[src/rtl/mips_pipe_pkg.sv]
// Shared pipeline definitions: control-bundle layouts, field positions and widths.
package mips_pipe_pkg;

    localparam int DATA_W = 32;
    localparam int REG_W  = 5;
    localparam int CNT_W  = 16;

    localparam int EX_W = 4;
    localparam int M_W  = 4;
    localparam int WB_W = 2;

    localparam int EX_REGDST   = 3;
    localparam int EX_ALUSRC   = 2;
    localparam int EX_ALUOP_HI = 1;
    localparam int EX_ALUOP_LO = 0;

    localparam int M_MEMREAD  = 3;
    localparam int M_MEMWRITE = 2;
    localparam int M_BRANCH   = 1;
    localparam int M_BOP      = 0;

    localparam int WB_REGWRITE = 1;
    localparam int WB_ALUSEL   = 0;

    typedef logic [EX_W-1:0] ex_ctrl_t;
    typedef logic [M_W-1:0]  m_ctrl_t;
    typedef logic [WB_W-1:0] wb_ctrl_t;

    typedef struct packed {
        ex_ctrl_t ex;
        m_ctrl_t  m;
        wb_ctrl_t wb;
    } ctrl_t;

    localparam ex_ctrl_t EX_BUBBLE   = '0;
    localparam m_ctrl_t  M_BUBBLE    = '0;
    localparam wb_ctrl_t WB_BUBBLE   = '0;
    localparam ctrl_t    CTRL_BUBBLE = '{ex: EX_BUBBLE, m: M_BUBBLE, wb: WB_BUBBLE};

    // A load that actually writes a register is the only producer that can cause a load-use stall.
    function automatic logic is_reg_load(input m_ctrl_t m, input wb_ctrl_t wb);
        return m[M_MEMREAD] & wb[WB_REGWRITE];
    endfunction

endpackage

[src/rtl/id_ex_if.sv]
// ID/EX pipeline bus: decode-stage values in, registered execute-stage values and stall out.
interface id_ex_if;
    import mips_pipe_pkg::*;

    ex_ctrl_t            id_EX_control;
    m_ctrl_t             id_M_control;
    wb_ctrl_t            id_WB_control;
    logic [DATA_W-1:0]   id_pc_plus4;
    logic [DATA_W-1:0]   id_rs_data;
    logic [DATA_W-1:0]   id_rt_data;
    logic [DATA_W-1:0]   id_imm;
    logic [REG_W-1:0]    id_rs;
    logic [REG_W-1:0]    id_rt;
    logic [REG_W-1:0]    id_rd;

    ex_ctrl_t            ex_EX_control;
    m_ctrl_t             ex_M_control;
    wb_ctrl_t            ex_WB_control;
    logic [DATA_W-1:0]   ex_pc_plus4;
    logic [DATA_W-1:0]   ex_rs_data;
    logic [DATA_W-1:0]   ex_rt_data;
    logic [DATA_W-1:0]   ex_imm;
    logic [REG_W-1:0]    ex_rs;
    logic [REG_W-1:0]    ex_rt;
    logic [REG_W-1:0]    ex_rd;

    logic                stall;

    modport master (
        output id_EX_control, id_M_control, id_WB_control,
        output id_pc_plus4, id_rs_data, id_rt_data, id_imm, id_rs, id_rt, id_rd,
        input  ex_EX_control, ex_M_control, ex_WB_control,
        input  ex_pc_plus4, ex_rs_data, ex_rt_data, ex_imm, ex_rs, ex_rt, ex_rd,
        input  stall
    );

    modport slave (
        input  id_EX_control, id_M_control, id_WB_control,
        input  id_pc_plus4, id_rs_data, id_rt_data, id_imm, id_rs, id_rt, id_rd,
        output ex_EX_control, ex_M_control, ex_WB_control,
        output ex_pc_plus4, ex_rs_data, ex_rt_data, ex_imm, ex_rs, ex_rt, ex_rd,
        output stall
    );

endinterface

[src/rtl/id_ex_stage_hazard_detect.sv]
// Load-use hazard detector: the load in EX targets a source read by the instruction in ID.
module hazard_detect
    import mips_pipe_pkg::*;
(
    input  m_ctrl_t          ex_M_control,
    input  wb_ctrl_t         ex_WB_control,
    input  logic [REG_W-1:0] ex_rt,
    input  logic [REG_W-1:0] id_rs,
    input  logic [REG_W-1:0] id_rt,
    output logic             hz
);

    // Both sources are compared regardless of opcode; a spurious stall is cheaper than decoding here.
    assign hz = is_reg_load(ex_M_control, ex_WB_control)
              & (ex_rt != '0)
              & ((ex_rt == id_rs) | (ex_rt == id_rt));

endmodule

[src/rtl/id_ex_stage.sv]
// ID/EX pipeline register with load-use bubble insertion, branch flush and saturating debug counters.
module id_ex_stage
    import mips_pipe_pkg::*;
#(
    parameter int CNT_W = mips_pipe_pkg::CNT_W
) (
    input  logic             clk,
    input  logic             rst_n,
    input  logic             flush,
    input  logic             cnt_clr,
    id_ex_if.slave           bus,
    output logic [CNT_W-1:0] stall_cnt,
    output logic [CNT_W-1:0] flush_cnt
);

    logic hz;
    logic stall;

    hazard_detect u_hazard_detect (
        .ex_M_control  (bus.ex_M_control),
        .ex_WB_control (bus.ex_WB_control),
        .ex_rt         (bus.ex_rt),
        .id_rs         (bus.id_rs),
        .id_rt         (bus.id_rt),
        .hz            (hz)
    );

    assign stall     = hz & ~flush;
    assign bus.stall = stall;

    // Data and addresses always follow ID; only the control bundle is squashed on bubble or flush.
    always_ff @(posedge clk or negedge rst_n) begin
        if (!rst_n) begin
            bus.ex_EX_control <= EX_BUBBLE;
            bus.ex_M_control  <= M_BUBBLE;
            bus.ex_WB_control <= WB_BUBBLE;
            bus.ex_pc_plus4   <= '0;
            bus.ex_rs_data    <= '0;
            bus.ex_rt_data    <= '0;
            bus.ex_imm        <= '0;
            bus.ex_rs         <= '0;
            bus.ex_rt         <= '0;
            bus.ex_rd         <= '0;
        end else begin
            bus.ex_pc_plus4 <= bus.id_pc_plus4;
            bus.ex_rs_data  <= bus.id_rs_data;
            bus.ex_rt_data  <= bus.id_rt_data;
            bus.ex_imm      <= bus.id_imm;
            bus.ex_rs       <= bus.id_rs;
            bus.ex_rt       <= bus.id_rt;
            bus.ex_rd       <= bus.id_rd;
            if (flush || hz) begin
                bus.ex_EX_control <= CTRL_BUBBLE.ex;
                bus.ex_M_control  <= CTRL_BUBBLE.m;
                bus.ex_WB_control <= CTRL_BUBBLE.wb;
            end else begin
                bus.ex_EX_control <= bus.id_EX_control;
                bus.ex_M_control  <= bus.id_M_control;
                bus.ex_WB_control <= bus.id_WB_control;
            end
        end
    end

    always_ff @(posedge clk or negedge rst_n) begin
        if (!rst_n) begin
            stall_cnt <= '0;
            flush_cnt <= '0;
        end else if (cnt_clr) begin
            stall_cnt <= '0;
            flush_cnt <= '0;
        end else begin
            if (stall && (stall_cnt != '1)) stall_cnt <= stall_cnt + CNT_W'(1);
            if (flush && (flush_cnt != '1)) flush_cnt <= flush_cnt + CNT_W'(1);
        end
    end

endmodule

[src/flat_wrapper.sv]
// flat-port wrapper written by rule: the top's interface ports become plain ports
module id_ex_stage_flat import mips_pipe_pkg::*;
#(
    parameter int CNT_W = mips_pipe_pkg::CNT_W
)
  (clk, rst_n, flush, cnt_clr, stall_cnt, flush_cnt, bus_id_EX_control, bus_id_M_control, bus_id_WB_control, bus_id_pc_plus4, bus_id_rs_data, bus_id_rt_data, bus_id_imm, bus_id_rs, bus_id_rt, bus_id_rd, bus_ex_EX_control, bus_ex_M_control, bus_ex_WB_control, bus_ex_pc_plus4, bus_ex_rs_data, bus_ex_rt_data, bus_ex_imm, bus_ex_rs, bus_ex_rt, bus_ex_rd, bus_stall);
  id_ex_if bus_i ();
  input  logic clk;
  input  logic rst_n;
  input  logic flush;
  input  logic cnt_clr;
  output logic [CNT_W-1:0] stall_cnt;
  output logic [CNT_W-1:0] flush_cnt;
  input wire logic [$bits(bus_i.id_EX_control)-1:0] bus_id_EX_control;
  input wire logic [$bits(bus_i.id_M_control)-1:0] bus_id_M_control;
  input wire logic [$bits(bus_i.id_WB_control)-1:0] bus_id_WB_control;
  input wire logic [$bits(bus_i.id_pc_plus4)-1:0] bus_id_pc_plus4;
  input wire logic [$bits(bus_i.id_rs_data)-1:0] bus_id_rs_data;
  input wire logic [$bits(bus_i.id_rt_data)-1:0] bus_id_rt_data;
  input wire logic [$bits(bus_i.id_imm)-1:0] bus_id_imm;
  input wire logic [$bits(bus_i.id_rs)-1:0] bus_id_rs;
  input wire logic [$bits(bus_i.id_rt)-1:0] bus_id_rt;
  input wire logic [$bits(bus_i.id_rd)-1:0] bus_id_rd;
  output wire logic [$bits(bus_i.ex_EX_control)-1:0] bus_ex_EX_control;
  output wire logic [$bits(bus_i.ex_M_control)-1:0] bus_ex_M_control;
  output wire logic [$bits(bus_i.ex_WB_control)-1:0] bus_ex_WB_control;
  output wire logic [$bits(bus_i.ex_pc_plus4)-1:0] bus_ex_pc_plus4;
  output wire logic [$bits(bus_i.ex_rs_data)-1:0] bus_ex_rs_data;
  output wire logic [$bits(bus_i.ex_rt_data)-1:0] bus_ex_rt_data;
  output wire logic [$bits(bus_i.ex_imm)-1:0] bus_ex_imm;
  output wire logic [$bits(bus_i.ex_rs)-1:0] bus_ex_rs;
  output wire logic [$bits(bus_i.ex_rt)-1:0] bus_ex_rt;
  output wire logic [$bits(bus_i.ex_rd)-1:0] bus_ex_rd;
  output wire logic [$bits(bus_i.stall)-1:0] bus_stall;
  assign bus_i.id_EX_control = bus_id_EX_control;
  assign bus_i.id_M_control = bus_id_M_control;
  assign bus_i.id_WB_control = bus_id_WB_control;
  assign bus_i.id_pc_plus4 = bus_id_pc_plus4;
  assign bus_i.id_rs_data = bus_id_rs_data;
  assign bus_i.id_rt_data = bus_id_rt_data;
  assign bus_i.id_imm = bus_id_imm;
  assign bus_i.id_rs = bus_id_rs;
  assign bus_i.id_rt = bus_id_rt;
  assign bus_i.id_rd = bus_id_rd;
  assign bus_ex_EX_control = bus_i.ex_EX_control;
  assign bus_ex_M_control = bus_i.ex_M_control;
  assign bus_ex_WB_control = bus_i.ex_WB_control;
  assign bus_ex_pc_plus4 = bus_i.ex_pc_plus4;
  assign bus_ex_rs_data = bus_i.ex_rs_data;
  assign bus_ex_rt_data = bus_i.ex_rt_data;
  assign bus_ex_imm = bus_i.ex_imm;
  assign bus_ex_rs = bus_i.ex_rs;
  assign bus_ex_rt = bus_i.ex_rt;
  assign bus_ex_rd = bus_i.ex_rd;
  assign bus_stall = bus_i.stall;
  id_ex_stage #(.CNT_W(CNT_W)) u_core (.clk(clk), .rst_n(rst_n), .flush(flush), .cnt_clr(cnt_clr), .bus(bus_i), .stall_cnt(stall_cnt), .flush_cnt(flush_cnt));
endmodule
[config.mk]
export PLATFORM = ihp-sg13g2
export DESIGN_NAME = id_ex_stage_flat
export DESIGN_NICKNAME = d
export VERILOG_FILES = /design/src/rtl/mips_pipe_pkg.sv /design/src/rtl/id_ex_if.sv /design/src/rtl/id_ex_stage_hazard_detect.sv /design/src/rtl/id_ex_stage.sv /design/src/flat_wrapper.sv
export SDC_FILE = /design/constraint.sdc
export NUM_CORES = 1
export LEC_CHECK = 0
export BUFFER_PORTS_ARGS = -buffer_cell sg13g2_buf_2
export CAP_MARGIN = 0
export CORE_UTILIZATION = 50
export CTS_BUF_LIST = sg13g2_buf_8
export CTS_CLUSTER_DIAMETER = 100
export CTS_CLUSTER_SIZE = 5
export DETAILED_ROUTE_END_ITERATION = 10
export PLACE_DENSITY = 0.88
export SETUP_SLACK_MARGIN = 0.5
export SYNTH_ARGS = -nofsm -noshare
export SYNTH_HDL_FRONTEND = slang
export SYNTH_HIERARCHICAL = 1
export SYNTH_SLANG_ARGS = --single-unit
[constraint.sdc]
create_clock -name clk -period 2.2 [get_ports clk]
set_input_delay 0.11 -clock clk [delete_from_list [all_inputs] [get_ports clk]]
set_output_delay 0.11 -clock clk [all_outputs]
set_load 0.02 [all_outputs]
==> results of run 1 <==
-- registers in the layout, summed over array words and instances (netlist names) --
signal	flops
u_core/bus.ex_rs	5
u_core/bus.ex_WB_control	2
u_core/flush_cnt	16
u_core/stall_cnt	16
u_core/bus.ex_rt	5
u_core/bus.ex_pc_plus4	32
u_core/bus.ex_rt_data	32
u_core/bus.ex_EX_control	4
u_core/bus.ex_imm	32
u_core/bus.ex_M_control	4
u_core/bus.ex_rs_data	32
u_core/bus.ex_rd	5
-- worst reg2reg max path, delay by kind of cell (launching register included) --
family / cells / stage delay [ns]
xor+xnor: 1 / 0.13
mux: 1 / 0.21
compound gates: 1 / 0.12
flops: 1 / 0.24
simple gates: 5 / 0.72
buf+inv: 1 / 0.07
-- cell type report --
cell class	instances	area, um2	area share (%)
Clock buffer	49	1156	6.387
Clock inverter	7	38.10	0.2106
Sequential cell	185	9063	50.09
Inverter	11	65.32	0.3610
Multi-Input combinational cell	178	1878	10.38
Timing Repair Buffer	535	5895	32.58
-- path summary, 6_finish.rpt --
path | start | to | slack [ns] | cells past startpoint
worst max-delay path | bus_id_rs[0] | u_core/stall_cnt[14] | 0.55 | 11
worst min-delay path | rst_n | u_core/bus.ex_rs_data[19] | 0.03 | 1
worst max register to register | u_core/bus.ex_rt[0] | u_core/stall_cnt[14] | 0.62 | 9
worst min register to register | u_core/stall_cnt[8] | u_core/stall_cnt[8] | 0.34 | 2
max in group asynchronous | rst_n | u_core/bus.ex_rt_data[12] | 1.23 | 4
min in group clk | cnt_clr | u_core/stall_cnt[6] | 0.13 | 3
-- metrics by stage --
stage	setup slack (ns)	instance area (um2)	util, %	std cells	power, uW
after floorplan	0.7540	11050	-	381	4788
after global placement	0.6925	14370	67.44	754	5053
after CTS	0.5783	18060	84.77	963	7876
final	0.5547	18100	84.93	965	8059
after global routing	0.4962	18100	84.93	965	8179
after detailed placement	0.5963	14370	67.44	754	5075
-- cell usage in the layout, fill, tap and decap left out, types with 2 or more instances in the layout --
| cell | instances |
|---|---|
| nor4_2 | 3 |
| a21oi_1 | 25 |
| and2_1 | 16 |
| dfrbpq_1 | 185 |
| xor2_1 | 6 |
| buf_8 | 49 |
| dlygate4sd3_1 | 153 |
| nor3_2 | 3 |
| nand4_1 | 12 |
| o21ai_1 | 13 |
| buf_1 | 38 |
| and3_1 | 6 |
| a221oi_1 | 2 |
| nor4_1 | 5 |
| nand2_1 | 8 |
| nor2b_1 | 8 |
| xnor2_1 | 4 |
| mux2_1 | 6 |
| inv_1 | 17 |
| buf_2 | 344 |
| or4_1 | 2 |
| or3_1 | 4 |
| and4_1 | 6 |
| nor2_1 | 15 |
| nor3_1 | 14 |
| nand3_1 | 15 |
-- power by group through the flow --
stage               Clock (uW)  Sequential (uW)  Combinational [uW]
global placement             0             4670                 385
detailed placement           0             4670                 400
global route              2860             4670                 651
floorplan                    0             4760                32.5
CTS                       2640             4650                 593
finish                    2770             4660                 632
-- layer usage --
metal   global-route usage [%]  share of wire, %  vias to the layer above
Metal1                       -                 -                     2638
Metal2                   41.93                47                     3136
Metal3                   27.40                46                      384
Metal4                   2.218               7.0                       13
Metal5                 0.07331              0.33                        -
-- what timing repair did --
item                                    CTS  global route
endpoints found under the setup margin    0             9
resized for setup                         0             3
hold buffers                            153             0
setup buffers                             0             2
endpoints found under the hold margin   153             0
-- cells by family (layout without fill, tap and decap cells) --
logic type	Yosys count	after routing	share of synthesized area, %
AO/OA/AOI/OAI	41	41	3.464
XOR/XNOR	10	10	1.313
multiplexers	6	6	0.9851
flip-flops	185	185	82.01
buffers and inverters	18	602	1.149
AND/OR/NAND/NOR	121	121	11.08
==> out/results.tsv, run 1 <==
metric	value	unit
Worst Path Max Fanout	7	
final setup vio count	0	
clk root buf	buf_8	
failing checks	max-fanout violations	
worst hold slack	0.03396	ns
RD Place Congestion	0.5622	
fillers	524	
fraction of layout cells with a size suffix above 1	41.66	%
Top delay family on crit path	simple AND/OR/NAND/NOR gates	
top-count cell post-synth	dfrbpq_1	
post-route DRC violation count	0	
largest net degree at the start of global routing	17	
post-route clock period utilization	74.79	%
CP startpoint kind	input port	
minimum clock period	1.645	ns
Max Root-Sink Buffers	3	
routed len/inst	46.91	um
Critical Path RT	2.38	ns
Area growth syn-to-layout	63.73	%
Synth area leaders	dfrbpq_1 82%, a21oi_1 2.1%, and2_1 1.3%, nand3_1 1.2%, nand4_1 1.2%	
total grt overflow	0	
DR iter-0 viols	696	
Port Buffers	342	
Slew Limit Headroom	85.30	%
antenna violations before repair	0	
worst path arrival time	1.83	ns
crit end category	register	
status	finished, violations left	
Cell Pwr Density	445.3	nW/um2
share of power burned in the clock network	34.3	%
Psw	1496	uW
die area	33730	um2
first-pass GRT wire length	61100	um
Tapcell Cnt	0	
top cell type's share of synthesized area	82.01	%
clk_skew	0.007666	ns
Critical path buffers and inverters	3	
YS warnings	5	
fin. max-slew vios	0	
vias per cell	6.395	
dpl hpwl	25320	um
Least-Margin Pin Slew	0.3687	ns
Primary FF master, synth	dfrbpq_1	
H-tree depth	5	
fmax	0.6078	GHz
Antenna Nets Post-Route	0	
Max stage delay on crit path	0.39	ns
clock sink count	185	
Max rail drop VDD	6.075	mV
Starting Density	51.87	%
number of global-route vias before repair	6064	
num rows	38	
Syn Area/Cell	29.01	um2
first drt pass iteration count	5	
Final TNS setup	0	ns
logic gate share of total power	7.8	%
Metal2 Wirelength	21270	um
maxcap violations	0	
wire length on Metal4	3180	um
diode count	0	
Nets	1117	
Seq pwr share	57.8	%
most common library cells after synthesis	185 x dfrbpq_1, 26 x a21oi_1, 16 x and2_1	
IO Count	343	
routed wl Metal3	20670	um
hold crit path type	input port to async pin	
pins over their fanout limit	1	
Mapped Nets	538	
core area	21300	um2
Net Sw Frac	18.57	%
synth unique cells	30	
die height	183.7	um
Synth Instances	381	
cell at the slowest stage of the critical path	dlygate4sd3_1	
critical path class	input port to register	
Total Routing Usage GR	17.46	%
Final Hold Vio Count	0	
Routed WL	45270	um
Most Frequent Cell on Critical Path	nand3_1	
unrepaired setup endpoints after global routing	yes	
sequential area share after synthesis	82.01	%
CTS Buf Count	49	
leading area contributor after synthesis	dfrbpq_1	
leakage	0.4238	uW
crit path cell chain	dlygate4sd3_1 > buf_2 > xor2_1 > nor3_2 > nand3_1 > a21oi_2 > nand2b_2 > inv_4 > nand3_1 > nor4_2 > mux2_1	
Die Wd	183.7	um
DR vias	6171	
area of the mapped netlist	11050	um2
worst skew pair latency	0.30	ns
Int Pwr	6562	uW
#FFs+latches synth	185	
Worst-path clk slew	0.03	ns
CTS tree	built	
No activity file was read; power rests on OpenSTA's default activity.
==> run 2, diff against run 1 <==
- CORE_UTILIZATION: 50 -> 47
- PLACE_DENSITY: 0.88 -> 0.84
- clock period: 2.2 -> 1.7 ns (I/O delays scaled with it)
==> out/results.tsv, run 2 (same netlist as run 1, synthesis figures left out) <==
metric	value	unit	change
CTS tree	built		
critical path class	register to register		
wire length on Metal4	2296	um	-28%
diode count	0		unchanged
Total Routing Usage GR	16.36	%	-1.1 points
first drt pass iteration count	4		-1
fillers	688		+31%
Routed WL	44270	um	-2.2%
RD Place Congestion	0.6823		+21%
die area	35470	um2	+5.1%
cell at the slowest stage of the critical path	nor3_1		
status	finished, violations left		
post-route DRC violation count	0		unchanged
hold depth	5		
Critical path buffers and inverters	0		-3
Least-Margin Pin Slew	0.4152	ns	+0.04647 ns
Psw	1912	uW	+28%
most frequent cells in the layout	351 x buf_2, 177 x dfrbpq_1, 155 x dlygate4sd3_1		
first-pass GRT wire length	61270	um	+0.28%
crit end category	register		
core area	23080	um2	+8.3%
leakage	0.5100	uW	+20%
hold crit path type	input port to register		
fmax	0.6782	GHz	
routed len/inst	44.62	um	-4.9%
top sig layer	Metal5		
clk_skew	0.003574	ns	-0.004091 ns
Metal2 Wirelength	21390	um	+0.60%
DR iter-0 viols	554		-20%
Cell Pwr Density	564.5	nW/um2	+27%
num rows	40		+5.3%
antenna violations before repair	0		unchanged
maxcap violations	0		unchanged
Critical Path RT	1.87	ns	-0.51 ns
Tapcell Cnt	0		unchanged
routed wl Metal3	20410	um	-1.3%
CP startpoint kind	register		
Area growth syn-to-layout	66.92	%	
Post-Place Cell Area	14440	um2	+0.51%
fin. max-slew vios	0		unchanged
commonest non-fill, non-tap cell in the layout	buf_2		
largest net degree at the start of global routing	17		unchanged
Worst-path clk slew	0.03	ns	about the same
R2R Path Start	u_core/stall_cnt[5]		
unrepaired setup endpoints after global routing	yes		
failing checks	max-fanout violations		
Die Wd	188.3	um	+2.5%
Worst Path Max Fanout	7		unchanged
reg-to-reg setup timing slack	0.23	ns	-0.39 ns
Finished Cell Area	18450	um2	+1.9%
fraction of layout cells with a size suffix above 1	43.45	%	+1.8 points
Worst path depth	4		-7
pins over their fanout limit	1		unchanged
H-tree depth	5		unchanged
IO Count	343		unchanged
share of power burned in the clock network	34.2	%	about the same
logic gate share of total power	7.8	%	about the same
CTS Buf Count	49		unchanged
die height	188.3	um	+2.5%
Antenna Nets Post-Route	0		unchanged
clk root buf	buf_8		
Int Pwr	8501	uW	+30%
hold path start	flush		
Reg-to-Reg End	u_core/stall_cnt[0]		
Final TNS setup	0	ns	unchanged
vias per cell	6.188		-3.2%
Top delay family on crit path	simple AND/OR/NAND/NOR gates		
Starting Density	47.89	%	-4.0 points
final setup vio count	0		unchanged
worst path arrival time	1.64	ns	-0.19 ns
Nets	1144		+2.4%
Final Hold Vio Count	0		unchanged
Max stage delay on crit path	0.43	ns	+0.04 ns
clock sink count	185		unchanged
Reg2Reg Depth	4		-5
Port Buffers	342		unchanged
WHS Endpoint	u_core/flush_cnt[4]		
Max rail drop VDD	4.627	mV	-24%
Net Sw Frac	18.36	%	-0.21 points
crit path cell chain	nand4_1 > nor3_1 > nand3_1 > a21oi_1		
Seq pwr share	58.0	%	+0.2 points
DR vias	6138		-0.53%
minimum clock period	1.474	ns	
Slew Limit Headroom	83.44	%	-1.9 points
number of global-route vias before repair	6180		+1.9%
Max Root-Sink Buffers	3		unchanged
post-route clock period utilization	86.73	%	
worst skew pair latency	0.31	ns	about the same
dpl hpwl	25550	um	+0.91%
total grt overflow	0		unchanged
## run 2: cell types whose count changed in the layout (fill, tap and decap cells not counted), sizes merged
cell / change
buf: +25
dlygate4sd3: +2
## run 2: metrics by stage
stage / util, % / hold WS (ns) / cells / power (uW) / setup WS, ns
final: 79.93 / 0.1209 / 992 / 10410 / 0.2256
after detailed placement: 62.57 / 0.1761 / 758 / 6572 / 0.2292
after floorplan: - / 0.1171 / 381 / 6199 / 0.3603
after global routing: 79.93 / 0.1144 / 992 / 10600 / 0.1717
after global placement: 62.57 / 0.1761 / 758 / 6545 / 0.2725
after CTS: 79.39 / 0.09792 / 983 / 10200 / 0.2768
## run 2: worst register-to-register path, stage delays in order (launching register included)
cell	delay, ns
dfrbpq_1	0.25
nand4_1	0.29
nor3_1	0.43
nand3_1	0.23
a21oi_1	0.13
## run 2: power by group through the flow
stage / clock network, uW / registers, uW / logic [uW]
finish: 3560 / 6040 / 815
global route: 3720 / 6040 / 844
CTS: 3420 / 6010 / 767
detailed placement: 0 / 6050 / 520
global placement: 0 / 6040 / 502
floorplan: 0 / 6160 / 42.3
## run 2: what timing repair did
action	CTS	global route
pin swaps	15	17
endpoints found under the setup margin	32	39
endpoints found under the hold margin	156	0
hold buffers	155	0
setup buffers	14	9
gates resized for setup	6	12
## run 2: area by class of cell
cell class / count / area [um2] / area share [%]
multi-input combinational: 178 / 1941 / 10.52
timing repair buffer: 562 / 6169 / 33.44
sequential: 185 / 9077 / 49.21
inverter: 11 / 65.32 / 0.3541
clock buffer: 49 / 1156 / 6.265
clock inverter: 7 / 38.10 / 0.2066
## run 2: how the worst max path moves through the flow
stage                         from                   end  slack [ns]
6_report       u_core/stall_cnt[5]   u_core/stall_cnt[0]        0.23
5_1_grt        u_core/bus.ex_rt[2]   u_core/stall_cnt[5]        0.17
4_1_cts        u_core/bus.ex_rt[2]   u_core/stall_cnt[9]        0.28
3_5_place_dp   u_core/bus.ex_rt[4]  u_core/stall_cnt[14]        0.23
3_3_place_gp   u_core/bus.ex_rt[4]  u_core/stall_cnt[14]        0.27
2_1_floorplan  u_core/bus.ex_rt[4]  u_core/stall_cnt[14]        0.36
## run 2: layer usage
metal	track usage [%]	up-vias
Metal1	-	2696
Metal2	39.04	3115
Metal3	26.23	317
Metal4	1.528	10
Metal5	0.1957	-
==> run 3, diff against run 2 <==
- HOLD_SLACK_MARGIN: unset -> 0.1
- clock period: 1.7 -> 1.65 ns (I/O delays scaled with it)
==> out/results.tsv, run 3 (same netlist as run 1, synthesis figures left out) <==
metric	value	unit	change
status	finished, violations left		
failing checks	max-fanout violations		
Worst-path clk slew	0.03	ns	about the same
CP Launch Point	u_core/bus.ex_rt[2]		
R2R Path Start	u_core/bus.ex_rt[2]		
Psw	2034	uW	+6.4%
Least-Margin Pin Slew	0.3803	ns	-0.03489 ns
IO Count	343		unchanged
Seq pwr share	57.5	%	-0.5 points
diode count	0		unchanged
Net Sw Frac	18.82	%	+0.46 points
Worst Path Max Fanout	4		-3
Critical Path RT	1.81	ns	-0.06 ns
worst path arrival time	1.70	ns	+0.06 ns
largest net degree at the start of global routing	17		unchanged
Int Pwr	8773	uW	+3.2%
num rows	40		unchanged
Nets	1161		+1.5%
antenna violations before repair	0		unchanged
worst hold slack	0.2361	ns	+0.1152 ns
core area	23080	um2	unchanged
hold path start	bus_id_pc_plus4[27]		
Max Root-Sink Buffers	3		unchanged
Placed Cells	758		unchanged
clk_skew	0.01196	ns	+0.008387 ns
CP startpoint kind	register		
first-pass GRT wire length	62740	um	+2.4%
most frequent cells in the layout	351 x buf_2, 173 x dfrbpq_1, 155 x dlygate4sd3_1		
die area	35470	um2	unchanged
Layout Cells excl Fill	1011		+1.9%
clock sink count	185		unchanged
commonest non-fill, non-tap cell in the layout	buf_2		
minimum clock period	1.541	ns	+0.06659 ns
DR vias	6480		+5.6%
H-tree depth	5		unchanged
Metal2 Wirelength	22350	um	+4.5%
clk root buf	buf_8		
Reg-to-Reg End	u_core/stall_cnt[5]		
routed wl Metal3	20240	um	-0.85%
pins over their fanout limit	1		unchanged
die height	188.3	um	unchanged
Final Hold Vio Count	0		unchanged
Starting Density	47.89	%	unchanged
Antenna Nets Post-Route	0		unchanged
post-route DRC violation count	0		unchanged
Max rail drop VDD	5.138	mV	+11%
unrepaired setup endpoints after global routing	yes		
vias per cell	6.409		+3.6%
fmax	0.6489	GHz	-4.3%
post-route clock period utilization	93.39	%	+6.7 points
Reg2Reg Depth	11		+7
crit end category	register		
RD Place Congestion	0.6852		+0.43%
Area growth syn-to-layout	68.53	%	
Port Buffers	342		unchanged
worst skew pair latency	0.31	ns	about the same
first drt pass iteration count	5		+1
leakage	0.5038	uW	-1.2%
Tapcell Cnt	0		unchanged
dpl hpwl	24620	um	-3.6%
critical path class	register to register		
Total Routing Usage GR	16.75	%	+0.39 points
logic gate share of total power	8.0	%	+0.2 points
routed len/inst	45.60	um	+2.2%
CTS tree	built		
DR iter-0 viols	721		+30%
Routed WL	46100	um	+4.2%
hold depth	2		-3
final setup vio count	0		unchanged
Cell Pwr Density	580.3	nW/um2	+2.8%
CTS Buf Count	49		unchanged
fin. max-slew vios	0		unchanged
Final TNS setup	0	ns	unchanged
Slew Limit Headroom	84.83	%	+1.4 points
wire length on Metal4	3356	um	+46%
Die Wd	188.3	um	unchanged
number of global-route vias before repair	6194		+0.23%
WHS Endpoint	u_core/bus.ex_pc_plus4[27]		
final total power	10810	uW	+3.8%
reg-to-reg setup timing slack	0.11	ns	-0.12 ns
fraction of layout cells with a size suffix above 1	43.62	%	+0.17 points
maxcap violations	0		unchanged
hold crit path type	input port to register		
total grt overflow	0		unchanged
share of power burned in the clock network	34.5	%	+0.3 points
==> run 3: cell count changes in the layout (fill, tap and decap cells not counted), sizes merged <==
cell / previous run / this run
inv: 18 / 20
buf: 456 / 473
==> run 3: worst max-delay path, stage by stage (launching register included) <==
cell	delay (ns)
dfrbpq_2	0.21
xor2_1	0.11
nor3_2	0.12
nand3_1	0.14
a21oi_2	0.12
nand2b_2	0.10
buf_2	0.11
buf_1	0.08
nor3_2	0.13
buf_1	0.12
o21ai_1	0.06
a21oi_1	0.10
==> run 3: per-layer routing <==
metal | vias to the layer above | part of all wire [%] | GRT usage, %
Metal1 | 2731 | - | -
Metal2 | 3278 | 48 | 41.36
Metal3 | 457 | 44 | 25.67
Metal4 | 14 | 7.3 | 1.892
Metal5 | - | 0.36 | 0.05872
==> run 3: power by group through the flow <==
stage	Clock [uW]	Sequential (uW)	Combinational [uW]
detailed placement	0	6230	532
finish	3730	6210	867
floorplan	0	6340	43.6
CTS	3520	6200	793
global placement	0	6230	515
global route	3870	6220	896
==> run 3: area by class of cell <==
type	instances	area (um2)
Sequential cell	185	9085
Clock buffer	49	1156
Multi-Input combinational cell	178	1980
Clock inverter	9	48.99
Timing Repair Buffer	579	6291
Inverter	11	65.32
Fill cell	657	4454
==> run 3: stage by stage <==
stage	area, um2	worst slack [ns]	utilization [%]
floorplan	11110	0.3103	-
global placement	14440	0.2368	62.58
detailed placement	14440	0.1361	62.58
CTS	18370	0.1638	79.61
global route	18620	0.01624	80.70
finish	18620	0.1090	80.70
==> run 3: how the worst max path moves through the flow <==
| stage | endpoint | slack, ns | depth (start not counted) |
|---|---|---|---|
| global route | u_core/stall_cnt[15] | 0.02 | 10 |
| CTS | u_core/stall_cnt[13] | 0.16 | 10 |
| finish | u_core/stall_cnt[5] | 0.11 | 11 |
| floorplan | u_core/stall_cnt[14] | 0.31 | 9 |
| global placement | u_core/stall_cnt[14] | 0.24 | 9 |
| detailed placement | u_core/stall_cnt[10] | 0.14 | 8 |
==> run 3: what timing repair did <==
action                     in CTS  in global routing
setup endpoints to repair      35                 39
hold buffers                  155                  0
gates resized for setup         8                 19
hold endpoints to repair      156                  0
pin swaps                      20                 17
setup buffers                  18                 22
